`src/rtl/ifft8_seq_core.sv`:
```
// Sequential 8-point inverse FFT: serial bit-reversed load, 12 time-shared radix-2 DIT
// butterflies with conjugate twiddles and 1/2 scaling per stage, then serial natural-order unload.
module ifft8_seq_core #(
    parameter int N = 4
) (
    input  logic              clk,
    input  logic              rst_n,
    input  logic              in_valid,
    output logic              in_ready,
    input  logic [2**N-1:0]   in_r,
    input  logic [2**N-1:0]   in_i,
    output logic              out_valid,
    input  logic              out_ready,
    output logic [2**N-1:0]   out_r,
    output logic [2**N-1:0]   out_i,
    output logic              out_last
);
    localparam int W  = 2**N;
    localparam int WI = W + 2;
    localparam int WP = WI + 10;

    localparam logic signed [WI-1:0] SAT_MAX     = {3'b000, {(W-1){1'b1}}};
    localparam logic signed [WI-1:0] SAT_MIN     = {3'b111, {(W-1){1'b0}}};
    localparam logic signed [WP-1:0] K_INV_SQRT2 = WP'(181);

    typedef enum logic [1:0] {
        S_LOAD,
        S_CALC,
        S_UNLOAD
    } state_t;

    state_t         r_state;
    state_t         w_state_nxt;
    logic [2:0]     r_cnt;
    logic [2:0]     w_cnt_inc;
    logic [3:0]     r_step;
    logic           r_out_valid;
    logic [W-1:0]   r_out_r;
    logic [W-1:0]   r_out_i;
    logic [W-1:0]   r_mem_r [8];
    logic [W-1:0]   r_mem_i [8];

    logic [2:0]     w_a_idx;
    logic [2:0]     w_b_idx;
    logic [1:0]     w_tw;

    logic signed [WI-1:0] w_ar, w_ai, w_br, w_bi;
    logic signed [WI-1:0] w_sum, w_dif;
    logic signed [WI-1:0] w_tr, w_ti;
    logic signed [WI-1:0] w_top_r, w_top_i, w_bot_r, w_bot_i;
    logic signed [WP-1:0] w_sum_x, w_dif_x;
    logic signed [WP-1:0] w_ps, w_pd, w_pn;

    function automatic logic [2:0] bitrev3(input logic [2:0] k);
        return {k[0], k[1], k[2]};
    endfunction

    function automatic logic [W-1:0] sat(input logic signed [WI-1:0] x);
        if (x > SAT_MAX) begin
            return SAT_MAX[W-1:0];
        end else if (x < SAT_MIN) begin
            return SAT_MIN[W-1:0];
        end
        return x[W-1:0];
    endfunction

    assign w_cnt_inc = r_cnt + 3'd1;

    // Butterfly addressing: the stage bit of the top index is 0, the remaining bits come from
    // the step counter so tops ascend; the twiddle code indexes W^-k in eighths of a turn /2.
    always_comb begin
        // NOTE: every combinational output gets a default first so no path can infer a latch.
        w_a_idx = '0;
        w_b_idx = '0;
        w_tw    = '0;
        case (r_step[3:2])
            2'd0: begin
                w_a_idx = {r_step[1:0], 1'b0};
                w_b_idx = {r_step[1:0], 1'b1};
            end
            2'd1: begin
                w_a_idx = {r_step[1], 1'b0, r_step[0]};
                w_b_idx = {r_step[1], 1'b1, r_step[0]};
                w_tw    = {r_step[0], 1'b0};
            end
            default: begin
                w_a_idx = {1'b0, r_step[1:0]};
                w_b_idx = {1'b1, r_step[1:0]};
                w_tw    = r_step[1:0];
            end
        endcase
    end

    assign w_ar = {{2{r_mem_r[w_a_idx][W-1]}}, r_mem_r[w_a_idx]};
    assign w_ai = {{2{r_mem_i[w_a_idx][W-1]}}, r_mem_i[w_a_idx]};
    assign w_br = {{2{r_mem_r[w_b_idx][W-1]}}, r_mem_r[w_b_idx]};
    assign w_bi = {{2{r_mem_i[w_b_idx][W-1]}}, r_mem_i[w_b_idx]};

    assign w_sum   = w_br + w_bi;
    assign w_dif   = w_br - w_bi;
    assign w_sum_x = {{(WP-WI){w_sum[WI-1]}}, w_sum};
    assign w_dif_x = {{(WP-WI){w_dif[WI-1]}}, w_dif};
    assign w_ps    = w_sum_x * K_INV_SQRT2;
    assign w_pd    = w_dif_x * K_INV_SQRT2;
    assign w_pn    = -w_ps;

    always_comb begin
        w_tr = w_br;
        w_ti = w_bi;
        case (w_tw)
            2'd1: begin
                w_tr = WI'(w_pd >>> 8);
                w_ti = WI'(w_ps >>> 8);
            end
            2'd2: begin
                w_tr = -w_bi;
                w_ti = w_br;
            end
            2'd3: begin
                w_tr = WI'(w_pn >>> 8);
                w_ti = WI'(w_pd >>> 8);
            end
            default: ;
        endcase
    end

    assign w_top_r = (w_ar + w_tr) >>> 1;
    assign w_top_i = (w_ai + w_ti) >>> 1;
    assign w_bot_r = (w_ar - w_tr) >>> 1;
    assign w_bot_i = (w_ai - w_ti) >>> 1;

    // NOTE: the sample memory has no reset; every entry is rewritten by LOAD before it is read.
    always_ff @(posedge clk) begin
        if (r_state == S_LOAD && in_valid) begin
            r_mem_r[bitrev3(r_cnt)] <= in_r;
            r_mem_i[bitrev3(r_cnt)] <= in_i;
        end else if (r_state == S_CALC) begin
            r_mem_r[w_a_idx] <= sat(w_top_r);
            r_mem_i[w_a_idx] <= sat(w_top_i);
            r_mem_r[w_b_idx] <= sat(w_bot_r);
            r_mem_i[w_b_idx] <= sat(w_bot_i);
        end
    end

    // NOTE: state is updated with non-blocking assignments so all flops sample pre-edge values.
    always_ff @(posedge clk or negedge rst_n) begin
        if (!rst_n) begin
            r_state <= S_LOAD;
        end else begin
            r_state <= w_state_nxt;
        end
    end

    always_comb begin
        w_state_nxt = r_state;
        in_ready    = 1'b0;
        case (r_state)
            S_LOAD: begin
                in_ready = 1'b1;
                if (in_valid && r_cnt == 3'd7) begin
                    w_state_nxt = S_CALC;
                end
            end
            S_CALC: begin
                if (r_step == 4'd11) begin
                    w_state_nxt = S_UNLOAD;
                end
            end
            S_UNLOAD: begin
                if (r_out_valid && out_ready && r_cnt == 3'd7) begin
                    w_state_nxt = S_LOAD;
                end
            end
            default: w_state_nxt = S_LOAD;
        endcase
    end

    // The output register is primed from mem[0] on the first UNLOAD cycle, then refilled on
    // every accepted beat so the presented sample holds steady under backpressure.
    always_ff @(posedge clk or negedge rst_n) begin
        if (!rst_n) begin
            r_cnt       <= '0;
            r_step      <= '0;
            r_out_valid <= 1'b0;
            r_out_r     <= '0;
            r_out_i     <= '0;
        end else begin
            case (r_state)
                S_LOAD: begin
                    if (in_valid) begin
                        r_cnt <= w_cnt_inc;
                    end
                end
                S_CALC: begin
                    r_step <= (r_step == 4'd11) ? 4'd0 : r_step + 4'd1;
                end
                S_UNLOAD: begin
                    if (!r_out_valid) begin
                        r_out_valid <= 1'b1;
                        r_out_r     <= r_mem_r[r_cnt];
                        r_out_i     <= r_mem_i[r_cnt];
                    end else if (out_ready) begin
                        r_cnt <= w_cnt_inc;
                        if (r_cnt == 3'd7) begin
                            r_out_valid <= 1'b0;
                        end else begin
                            r_out_r <= r_mem_r[w_cnt_inc];
                            r_out_i <= r_mem_i[w_cnt_inc];
                        end
                    end
                end
                default: ;
            endcase
        end
    end

    assign out_valid = r_out_valid;
    assign out_r     = r_out_r;
    assign out_i     = r_out_i;
    assign out_last  = r_out_valid && (r_cnt == 3'd7);

endmodule

```
`config.mk`:
```
export PLATFORM = ihp-sg13g2
export DESIGN_NAME = ifft8_seq_core
export DESIGN_NICKNAME = d
export VERILOG_FILES = /design/src/rtl/ifft8_seq_core.sv
export SDC_FILE = /design/constraint.sdc
export NUM_CORES = 2
export LEC_CHECK = 0
export ABC_AREA = 0
export BUFFER_PORTS_ARGS = -buffer_cell sg13g2_buf_2
export CAP_MARGIN = 40
export CORE_AREA = 22 22 433 334
export CTS_BUF_LIST = sg13g2_buf_8
export CTS_CLUSTER_DIAMETER = 200
export DETAILED_ROUTE_END_ITERATION = 12
export DIE_AREA = 0 0 455 356
export HOLD_SLACK_MARGIN = 0.03
export PLACE_DENSITY = 0.81
export SLEW_MARGIN = 20
export SYNTH_ARGS = -nofsm -noshare
export SYNTH_HDL_FRONTEND = slang
export SYNTH_SLANG_ARGS = --single-unit
```
`constraint.sdc`:
```
create_clock -name clk -period 6 [get_ports clk]
set_clock_uncertainty 0.2 [all_clocks]
set_input_delay 0.3 -clock clk [delete_from_list [all_inputs] [get_ports clk]]
set_output_delay 0.3 -clock clk [all_outputs]
set_load 0.02 [all_outputs]
```
`ihp-sg13g2_excerpts/config.mk`:
```
# From ihp-sg13g2/config.mk (excerpt)
# A value set with ?= is a default, which the design's own settings replace.
export DONT_USE_CELLS += \
sg13g2_lgcp_1 \
sg13g2_sighold \
sg13g2_slgcp_1 \
sg13g2_dfrbp_2
export MIN_ROUTING_LAYER    ?= Metal2
export MAX_ROUTING_LAYER    ?= Metal5
```
`ihp-sg13g2_excerpts/tech.lef`:
```
# From ihp-sg13g2/lef/sg13g2_tech.lef (excerpt)
LAYER Metal1
  TYPE ROUTING ;
  DIRECTION HORIZONTAL ;
  PITCH 0.42 ;
  WIDTH 0.16 ;
END Metal1
LAYER Metal2
  TYPE ROUTING ;
  DIRECTION VERTICAL ;
  PITCH 0.48 ;
  WIDTH 0.20 ;
END Metal2
LAYER Metal3
  TYPE ROUTING ;
  DIRECTION HORIZONTAL ;
  PITCH 0.42 ;
  WIDTH 0.20 ;
END Metal3
LAYER Metal4
  TYPE ROUTING ;
  DIRECTION VERTICAL ;
  PITCH 0.48 ;
  WIDTH 0.20 ;
END Metal4
LAYER Metal5
  TYPE ROUTING ;
  DIRECTION HORIZONTAL ;
  PITCH 0.42 ;
  WIDTH 0.20 ;
END Metal5
# From ihp-sg13g2/lef/sg13g2_stdcell.lef (excerpt)
SITE CoreSite
  CLASS CORE ;
  SIZE 0.48 BY 3.78 ;
END CoreSite
```
`ihp-sg13g2_excerpts/setRC.tcl`:
```
# From ihp-sg13g2/setRC.tcl (excerpt)
# Resistance in kohm and capacitance in pF, per um of wire. Final timing uses extracted values instead.
set_layer_rc -layer Metal2 -resistance 2.53519E-03 -capacitance 1.69121E-04
set_layer_rc -layer Metal3 -resistance 1.54329E-03 -capacitance 1.82832E-04
set_layer_rc -layer Metal4 -resistance 6.31424E-04 -capacitance 1.66454E-04
set_layer_rc -layer Metal5 -resistance 6.84051E-04 -capacitance 8.57431E-05
set_wire_rc -signal -resistance 2.07259E-03 -capacitance 1.73072E-04
set_wire_rc -clock -resistance 2.48603E-03 -capacitance 1.44812E-04
```
`ihp-sg13g2_excerpts/cells.lib`:
```
/* Parts of the Liberty data used for synthesis and timing (excerpt, values as in the source).
   Cells: for some kinds of gate, the type with the most total area after synthesis. It also covers
   part of the worst setup path after layout. Delay tables are given for some arcs of that path, cut
   to the rows and columns near its slews and loads. The other tables are samples, cut to their
   first index points. Other cells, attributes and tables are omitted. */
/* ihp-sg13g2/lib/sg13g2_stdcell_typ_1p20V_25C.lib */
library (sg13g2_stdcell_typ_1p20V_25C) {
  delay_model : table_lookup;
  capacitive_load_unit (1,pf);
  leakage_power_unit : "1pW";
  time_unit : "1ns";
  voltage_unit : "1V";
  nom_temperature : 25;
  nom_voltage : 1.2;
  operating_conditions (sg13g2_stdcell_typ_1p20V_25C) {
    process : 1;
    temperature : 25;
    voltage : 1.2;
  }
  lu_table_template (TIMING_DELAY_7x7ds1) {
    variable_1 : input_net_transition;
    variable_2 : total_output_net_capacitance;
  }
  power_lut_template (passive_POWER_7x1ds1) {
    variable_1 : input_transition_time;
  }
  cell (sg13g2_and3_1) {
    area : 12.7008;
    pin (X) {
      direction : "output";
      function : "(A*B*C)";
      timing () {
        related_pin : "C";
        timing_sense : positive_unate;
        timing_type : combinational;
        cell_rise (TIMING_DELAY_7x7ds1) {
          index_1 ("0.174, 0.3294");
          index_2 ("0.001, 0.0234");
          values ( \
            "0.152779, 0.230248", \
            "0.18448, 0.264937" \
          );
        }
      }
    }
    pin (A) {
      direction : "input";
      capacitance : 0.00253572;
    }
    pin (B) {
      direction : "input";
      capacitance : 0.00251441;
    }
    pin (C) {
      direction : "input";
      capacitance : 0.00252248;
    }
  }
  cell (sg13g2_buf_1) {
    area : 7.2576;
    cell_leakage_power : 110.317;
    pin (X) {
      direction : "output";
      function : "A";
    }
    pin (A) {
      direction : "input";
      capacitance : 0.00226339;
    }
  }
  cell (sg13g2_buf_4) {
    area : 14.5152;
    pin (X) {
      direction : "output";
      function : "A";
      timing () {
        related_pin : "A";
        timing_sense : positive_unate;
        timing_type : combinational;
        cell_rise (TIMING_DELAY_7x7ds1) {
          index_1 ("0.0186, 0.0966");
          index_2 ("0.001, 0.0936");
          values ( \
            "0.0708627, 0.146472", \
            "0.112562, 0.189354" \
          );
        }
      }
    }
    pin (A) {
      direction : "input";
      capacitance : 0.00370215;
    }
  }
  cell (sg13g2_dfrbpq_1) {
    area : 48.9888;
    cell_leakage_power : 510.516;
    pin (Q) {
      direction : "output";
      function : "IQ";
    }
    pin (CLK) {
      direction : "input";
      capacitance : 0.00276968;
      internal_power () {
        rise_power (passive_POWER_7x1ds1) {
          index_1 ("0.0186, 0.0966");
          values ( \
            "0.0110468, 0.0106605" \
          );
        }
      }
    }
    pin (D) {
      direction : "input";
      capacitance : 0.00141962;
    }
    pin (RESET_B) {
      direction : "input";
      capacitance : 0.00508666;
    }
    ff (IQ,IQN) {
      clear : "RESET_B'";
      clocked_on : "CLK";
      next_state : "D";
    }
  }
  cell (sg13g2_dfrbpq_2) {
    area : 50.8032;
    pin (Q) {
      direction : "output";
      function : "IQ";
      timing () {
        related_pin : "CLK";
        timing_sense : non_unate;
        timing_type : rising_edge;
        cell_rise (TIMING_DELAY_7x7ds1) {
          index_1 ("0.0186, 0.0966");
          index_2 ("0.001, 0.0468");
          values ( \
            "0.167479, 0.239245", \
            "0.205028, 0.276785" \
          );
        }
      }
    }
    pin (CLK) {
      direction : "input";
      capacitance : 0.00277906;
    }
    pin (D) {
      direction : "input";
      capacitance : 0.00142328;
    }
    pin (RESET_B) {
      direction : "input";
      capacitance : 0.00513072;
    }
    ff (IQ,IQN) {
      clear : "RESET_B'";
      clocked_on : "CLK";
      next_state : "D";
    }
  }
  cell (sg13g2_mux2_1) {
    area : 18.144;
    pin (X) {
      direction : "output";
      function : "(!S*A0)+(S*A1)";
      timing () {
        related_pin : "A0";
        timing_sense : positive_unate;
        timing_type : combinational;
        cell_fall (TIMING_DELAY_7x7ds1) {
          index_1 ("0.0186, 0.0966, 0.174, 0.3294");
          index_2 ("0.001, 0.0234, 0.039");
          values ( \
            "0.0971854, 0.171616, 0.209093", \
            "0.128783, 0.204304, 0.241968", \
            "0.152721, 0.23051, 0.268471", \
            "0.188436, 0.271403, 0.310242" \
          );
        }
      }
    }
    pin (A0) {
      direction : "input";
      capacitance : 0.00278055;
    }
    pin (A1) {
      direction : "input";
      capacitance : 0.00288461;
    }
    pin (S) {
      direction : "input";
      capacitance : 0.00505031;
    }
  }
  cell (sg13g2_mux4_1) {
    area : 38.1024;
    cell_leakage_power : 464.975;
    pin (X) {
      direction : "output";
      function : "(A0*(!S0*!S1))+(A1*(S0*!S1))+(A2*(!S0*S1))+(A3*(S0*S1))";
    }
    pin (A0) {
      direction : "input";
      capacitance : 0.0027824;
    }
    pin (A1) {
      direction : "input";
      capacitance : 0.00275974;
    }
    pin (A2) {
      direction : "input";
      capacitance : 0.00278105;
    }
    pin (A3) {
      direction : "input";
      capacitance : 0.00284281;
    }
    pin (S0) {
      direction : "input";
      capacitance : 0.00824878;
    }
    pin (S1) {
      direction : "input";
      capacitance : 0.00501805;
    }
  }
  cell (sg13g2_nand2_2) {
    area : 10.8864;
    pin (Y) {
      direction : "output";
      function : "!(A*B)";
      timing () {
        related_pin : "B";
        timing_sense : negative_unate;
        timing_type : combinational;
        cell_fall (TIMING_DELAY_7x7ds1) {
          index_1 ("0.0186, 0.0966, 0.174");
          index_2 ("0.001, 0.0468");
          values ( \
            "0.0335398, 0.133185", \
            "0.0573555, 0.170153", \
            "0.0707263, 0.201703" \
          );
        }
      }
    }
    pin (A) {
      direction : "input";
      capacitance : 0.00559162;
    }
    pin (B) {
      direction : "input";
      capacitance : 0.00571313;
    }
  }
}
```
Use of the excerpt's cells after synthesis
Instances and area: dfrbpq_1 (number 298, area of all instances 14598.7 µm²); mux4_1 (number 194, area of all instances 7391.9 µm²); mux2_1 (number 262, area of all instances 4753.7 µm²); buf_1 (number 641, area of all instances 4652.1 µm²); buf_4 (number 116, area of all instances 1683.8 µm²); and3_1 (number 48, area of all instances 609.6 µm²); nand2_2 (number 12, area of all instances 130.6 µm²); other types (36) (number 4256, area of all instances 42937.7 µm²); all cells (number 5827, area of all instances 76758.1 µm²).

Slew, load and delay along the final worst setup path
With extracted wires. A load is pins plus wire; the timer also models wire resistance, so a delay can differ from the table's value at that load.

Path type: register to register. Launch clock arrival: 0.3339 ns.

Arcs: dfrbpq_2 (pins CLK->Q, edge in and out rise->rise, input wire delay 0.0000 ns, slew at the input 0.0451 ns, load capacitance 0.0368 pF, arc delay 0.2359 ns); buf_2 (pins A->X, edge in and out rise->rise, input wire delay 0.0006 ns, slew at the input 0.0851 ns, load capacitance 0.0228 pF, arc delay 0.1217 ns); buf_4 (pins A->X, edge in and out rise->rise, input wire delay 0.0003 ns, slew at the input 0.0576 ns, load capacitance 0.0574 pF, arc delay 0.1374 ns); buf_8 (pins A->X, edge in and out rise->rise, input wire delay 0.0016 ns, slew at the input 0.0724 ns, load capacitance 0.0505 pF, arc delay 0.1009 ns); buf_1 (pins A->X, edge in and out rise->rise, input wire delay 0.0018 ns, slew at the input 0.0392 ns, load capacitance 0.0462 pF, arc delay 0.1872 ns); buf_1 (pins A->X, edge in and out rise->rise, input wire delay 0.0012 ns, slew at the input 0.1931 ns, load capacitance 0.0457 pF, arc delay 0.2362 ns); nand2_1 (pins A->Y, edge in and out rise->fall, input wire delay 0.0010 ns, slew at the input 0.1914 ns, load capacitance 0.0163 pF, arc delay 0.1630 ns); mux2_1 (pins A0->X, edge in and out fall->fall, input wire delay 0.0005 ns, slew at the input 0.1335 ns, load capacitance 0.0148 pF, arc delay 0.1871 ns); a221oi_1 (pins B1->Y, edge in and out fall->rise, input wire delay 0.0004 ns, slew at the input 0.0708 ns, load capacitance 0.0199 pF, arc delay 0.2840 ns); or3_1 (pins A->X, edge in and out rise->rise, input wire delay 0.0004 ns, slew at the input 0.3102 ns, load capacitance 0.0444 pF, arc delay 0.2976 ns); and3_1 (pins C->X, edge in and out rise->rise, input wire delay 0.0021 ns, slew at the input 0.1862 ns, load capacitance 0.0116 pF, arc delay 0.1919 ns); buf_1 (pins A->X, edge in and out rise->rise, input wire delay 0.0002 ns, slew at the input 0.0648 ns, load capacitance 0.0310 pF, arc delay 0.1564 ns); [29 not listed]; buf_1 (pins A->X, edge in and out rise->rise, input wire delay 0.0003 ns, slew at the input 0.1908 ns, load capacitance 0.0069 pF, arc delay 0.1246 ns); nand3_1 (pins C->Y, edge in and out rise->fall, input wire delay 0.0001 ns, slew at the input 0.0426 ns, load capacitance 0.0220 pF, arc delay 0.1934 ns); a21oi_2 (pins A1->Y, edge in and out fall->rise, input wire delay 0.0007 ns, slew at the input 0.2323 ns, load capacitance 0.0219 pF, arc delay 0.1632 ns); a21oi_2 (pins A2->Y, edge in and out rise->fall, input wire delay 0.0005 ns, slew at the input 0.1252 ns, load capacitance 0.0069 pF, arc delay 0.0897 ns); o21ai_1 (pins A1->Y, edge in and out fall->rise, input wire delay 0.0001 ns, slew at the input 0.0680 ns, load capacitance 0.0161 pF, arc delay 0.1924 ns); buf_1 (pins A->X, edge in and out rise->rise, input wire delay 0.0001 ns, slew at the input 0.1899 ns, load capacitance 0.0099 pF, arc delay 0.1336 ns); nand2_2 (pins B->Y, edge in and out rise->fall, input wire delay 0.0002 ns, slew at the input 0.0534 ns, load capacitance 0.0180 pF, arc delay 0.0832 ns); buf_8 (pins A->X, edge in and out fall->fall, input wire delay 0.0004 ns, slew at the input 0.0811 ns, load capacitance 0.0668 pF, arc delay 0.1150 ns); nand2_2 (pins A->Y, edge in and out fall->rise, input wire delay 0.0029 ns, slew at the input 0.0414 ns, load capacitance 0.0440 pF, arc delay 0.0936 ns); buf_8 (pins A->X, edge in and out rise->rise, input wire delay 0.0020 ns, slew at the input 0.1433 ns, load capacitance 0.0803 pF, arc delay 0.1376 ns); buf_1 (pins A->X, edge in and out rise->rise, input wire delay 0.0050 ns, slew at the input 0.0567 ns, load capacitance 0.0066 pF, arc delay 0.0826 ns); nand4_1 (pins D->Y, edge in and out rise->fall, input wire delay 0.0001 ns, slew at the input 0.0371 ns, load capacitance 0.0079 pF, arc delay 0.1440 ns).

Arrival: 7.8812 ns. Required time: 5.9805 ns. Path slack: -1.9006 ns.

==> results.tsv <==
metric	value	unit
Starting DRT DRC Count	9237	
outcome	finished with violations	
Seq cells post-synth	298	
Synth Instances	5827	
Area Overhead vs Synth	21.9	%
placed inst area	87400	µm²
Max Cap Viol	0	
register area share after synthesis	19.0	%
Final Worst Setup Slack	-1900	ps
First-pass DRT Iterations	9	
Routed WL	296000	µm
Max Clock Freq	127	MHz
post-route cell area	93600	µm²
Worst-path clk slew	50	ps
Worst Max-Slew Pin Slew	996	ps
CTS tree	done	
Hold Startpoint	out_ready	
Setup crit start	r_step[1]$_DFFE_PN0P_	
pin count of the biggest net entering global routing	9	
Fillers	5224	
top_reg_cell synth	dfrbpq_1	
vias in the first global route	51600	
relative slew slack	60.3	%
CP endpoint kind	register	
GRT Util Overall	21.2	%
Via density	7.78	
Routed WL per cell	38.9	µm
Post-Layout Cell Count	7600	
GP Congestion	0.674	
initial antenna violation count	0	
Sequential Area	14600	µm²
CTS Buf Count	47	
Crit Path Category	reg -> reg	
root buf cell	buf_8	
synth warn	1	
antenna fix cells	0	
critical path's largest stage delay	300	ps
Placed Cells	7208	
Synth Area per Inst	13.2	µm²
die outline height	356	µm
mux share of post-synthesis cell area	15.8	%
n_taps	0	
Core Rows	82	
Worst Hold Class	in -> reg	
worst reg2reg startpoint	r_step[1]$_DFFE_PN0P_	
final-report hold violation count	0	
max-fanout violation count	0	
Initial Utilization	60.3	%
routed via count	59100	
violated checks	negative setup slack	
Top cell by count, worst path	buf_1	
Die ar.	162000	µm²
area of the multi-input gates	52200	µm²
largest family of logic cells by synthesized area	simple AND/OR/NAND/NOR gates	
htree depth	3	
compound-gate portion of the synthesized area	21.2	%
Final #Nets	7635	
CP max-delay cell	or3_1	
DRC Markers	0	
CP Data Required Time	5980	ps
placed wire-length estimate	211000	µm
Cell variety after synth	43	
post-route ant nets	0	
post-synthesis simple-gate area fraction	22.4	%
crit share post-route	132	%
global-route wire length before repair	399000	µm
CTS sink count	298	
fraction of layout cells with a size suffix above 1	12.2	%
gr ovfl total	0	
crit-path max FO	7	
Final Critical Period	7900	ps
Worst Path Arrival	7880	ps
Final setup viols	256	
Startpoint Class	register	
I/O pin total	71	
Cell Area, Synth	76800	µm²
post-synthesis xor/xnor area fraction	7.45	%
RSZ-0062 raised after global routing	yes	
Die Wd	455	µm
I/O Buffers	70	
Placeable Area	127000	µm²
Bufs on Longest Clock Path	3	
Pins Over Slew Limit	0	
Skew-Pair Late Insertion Delay	340	ps
## kinds of logic after synthesis
family          Yosys count
mux                     456
compound gates         1542
buf+inv                1185
flops                   298
simple gates           1951
xor+xnor                394
other cells               1
## per-stage QoR
step	setup WS [ps]	TNS, ps	hold WS (ps)	util, %
3_5_place_dp	-1200	-272990	107	68.6
2_1_floorplan	-149	-9370	81.3	-
3_3_place_gp	-996	-209910	103	68.6
5_1_grt	-1990	-460830	60.8	73.5
4_1_cts	-730	-165300	56.5	72.4
6_report	-1900	-433980	71.7	73.5
## worst paths after layout
path,slack [ps],cells after the start,end
max,-1900,52,r_mem_r[6][7]$_DFFE_PP_
min,70,3,out_valid$_DFFE_PN0P_
max reg2reg,-1900,52,r_mem_r[6][7]$_DFFE_PP_
min reg2reg,120,1,out_r[0]$_DFFE_PN0P_
max in group asynchronous,4760,4,out_r[15]$_DFFE_PN0P_
min in group asynchronous,210,2,out_r[7]$_DFFE_PN0P_
## timing repair
action                                  CTS  global route
endpoints found under the setup margin  256           256
pin swaps                               274           189
hold endpoints to repair                 10             0
resized for setup                       267           138
setup buffers                           238           123
hold buffers                             10             0
## layout by cell type (no fill, tap or decap), types with 226 or more instances in the layout
cell type | Yosys | final
buf_2 | 246 | 381
a21oi_1 | 400 | 349
buf_1 | 641 | 1881
nand2_1 | 512 | 459
tiehi | 1 | 256
o21ai_1 | 483 | 483
xnor2_1 | 315 | 315
mux2_1 | 262 | 255
nor2_1 | 347 | 325
a21o_1 | 237 | 226
a22oi_1 | 242 | 242
dfrbpq_1 | 298 | 294
nand3_1 | 283 | 283
## Yosys cell counts (4+ instances only)
| cell type | count | area share [%] |
|---|---|---|
| dfrbpq_1 | 298 | 19 |
| nor4_2 | 8 | 0.23 |
| mux4_1 | 194 | 9.6 |
| nor4_1 | 40 | 0.57 |
| buf_8 | 44 | 1.4 |
| inv_2 | 4 | 0.038 |
| and4_1 | 25 | 0.47 |
| nor2b_1 | 41 | 0.48 |
| buf_2 | 246 | 2.9 |
| nand2b_1 | 117 | 1.4 |
| xnor2_1 | 315 | 6.0 |
| nor2_1 | 347 | 3.3 |
| buf_16 | 11 | 0.65 |
| nand3_1 | 283 | 3.3 |
| and3_1 | 48 | 0.79 |
| buf_4 | 116 | 2.2 |
| buf_1 | 641 | 6.1 |
| nor3_1 | 109 | 1.3 |
| nand2_2 | 12 | 0.17 |
| xor2_1 | 79 | 1.5 |
| a21oi_1 | 400 | 4.7 |
| and2_1 | 164 | 1.9 |
| a221oi_1 | 172 | 3.3 |
| inv_1 | 123 | 0.87 |
| a21oi_2 | 7 | 0.13 |
| mux2_1 | 262 | 6.2 |
| a22oi_1 | 242 | 3.4 |
| nor3_2 | 4 | 0.085 |
| or4_1 | 20 | 0.38 |
| o21ai_1 | 483 | 5.7 |
| nand4_1 | 72 | 1.0 |
| a21o_1 | 237 | 3.9 |
| nand2_1 | 512 | 4.8 |
| nand3b_1 | 29 | 0.48 |
| or2_1 | 61 | 0.72 |
| nor2_2 | 4 | 0.057 |
| or3_1 | 51 | 0.84 |
## registers in the layout, indices dropped and copies added, names as in the netlist
register,cells
out_i,16
out_r,16
out_valid,1
r_cnt,3
r_mem_i,128
r_mem_r,128
r_state,2
r_step,4
## critical path, delay by kind of cell (launching register included)
family	cells	cell delay, ps
AO/OA/AOI/OAI	15	2140
XOR/XNOR	1	170
buffers and inverters	19	2490
flip-flops	1	240
multiplexers	1	190
AND/OR/NAND/NOR	16	2270
## area by class of cell
type	count	share of cell area (%)
multi-input cells	4343	55.8
clock buffers	49	1.24
flip-flops and latches	298	15.6
repair buffers	2526	24.6
clock inverters	1	0.0194
tie cells	256	1.99
inverters	127	0.748
## routing by layer
metal   wire length [µm]  track usage, %  vias up  part of all wire [%]
Metal5             13800            1.54        -                   4.7
Metal4             61700            6.15     1466                    21
Metal3            119000            34.0     7849                    40
Metal2            101000            44.5    25700                    34
Metal1                 -               -    24100                     -
Power is not shown: default switching activity piles up to over one toggle a cycle in this logic, so the estimate is an artifact.
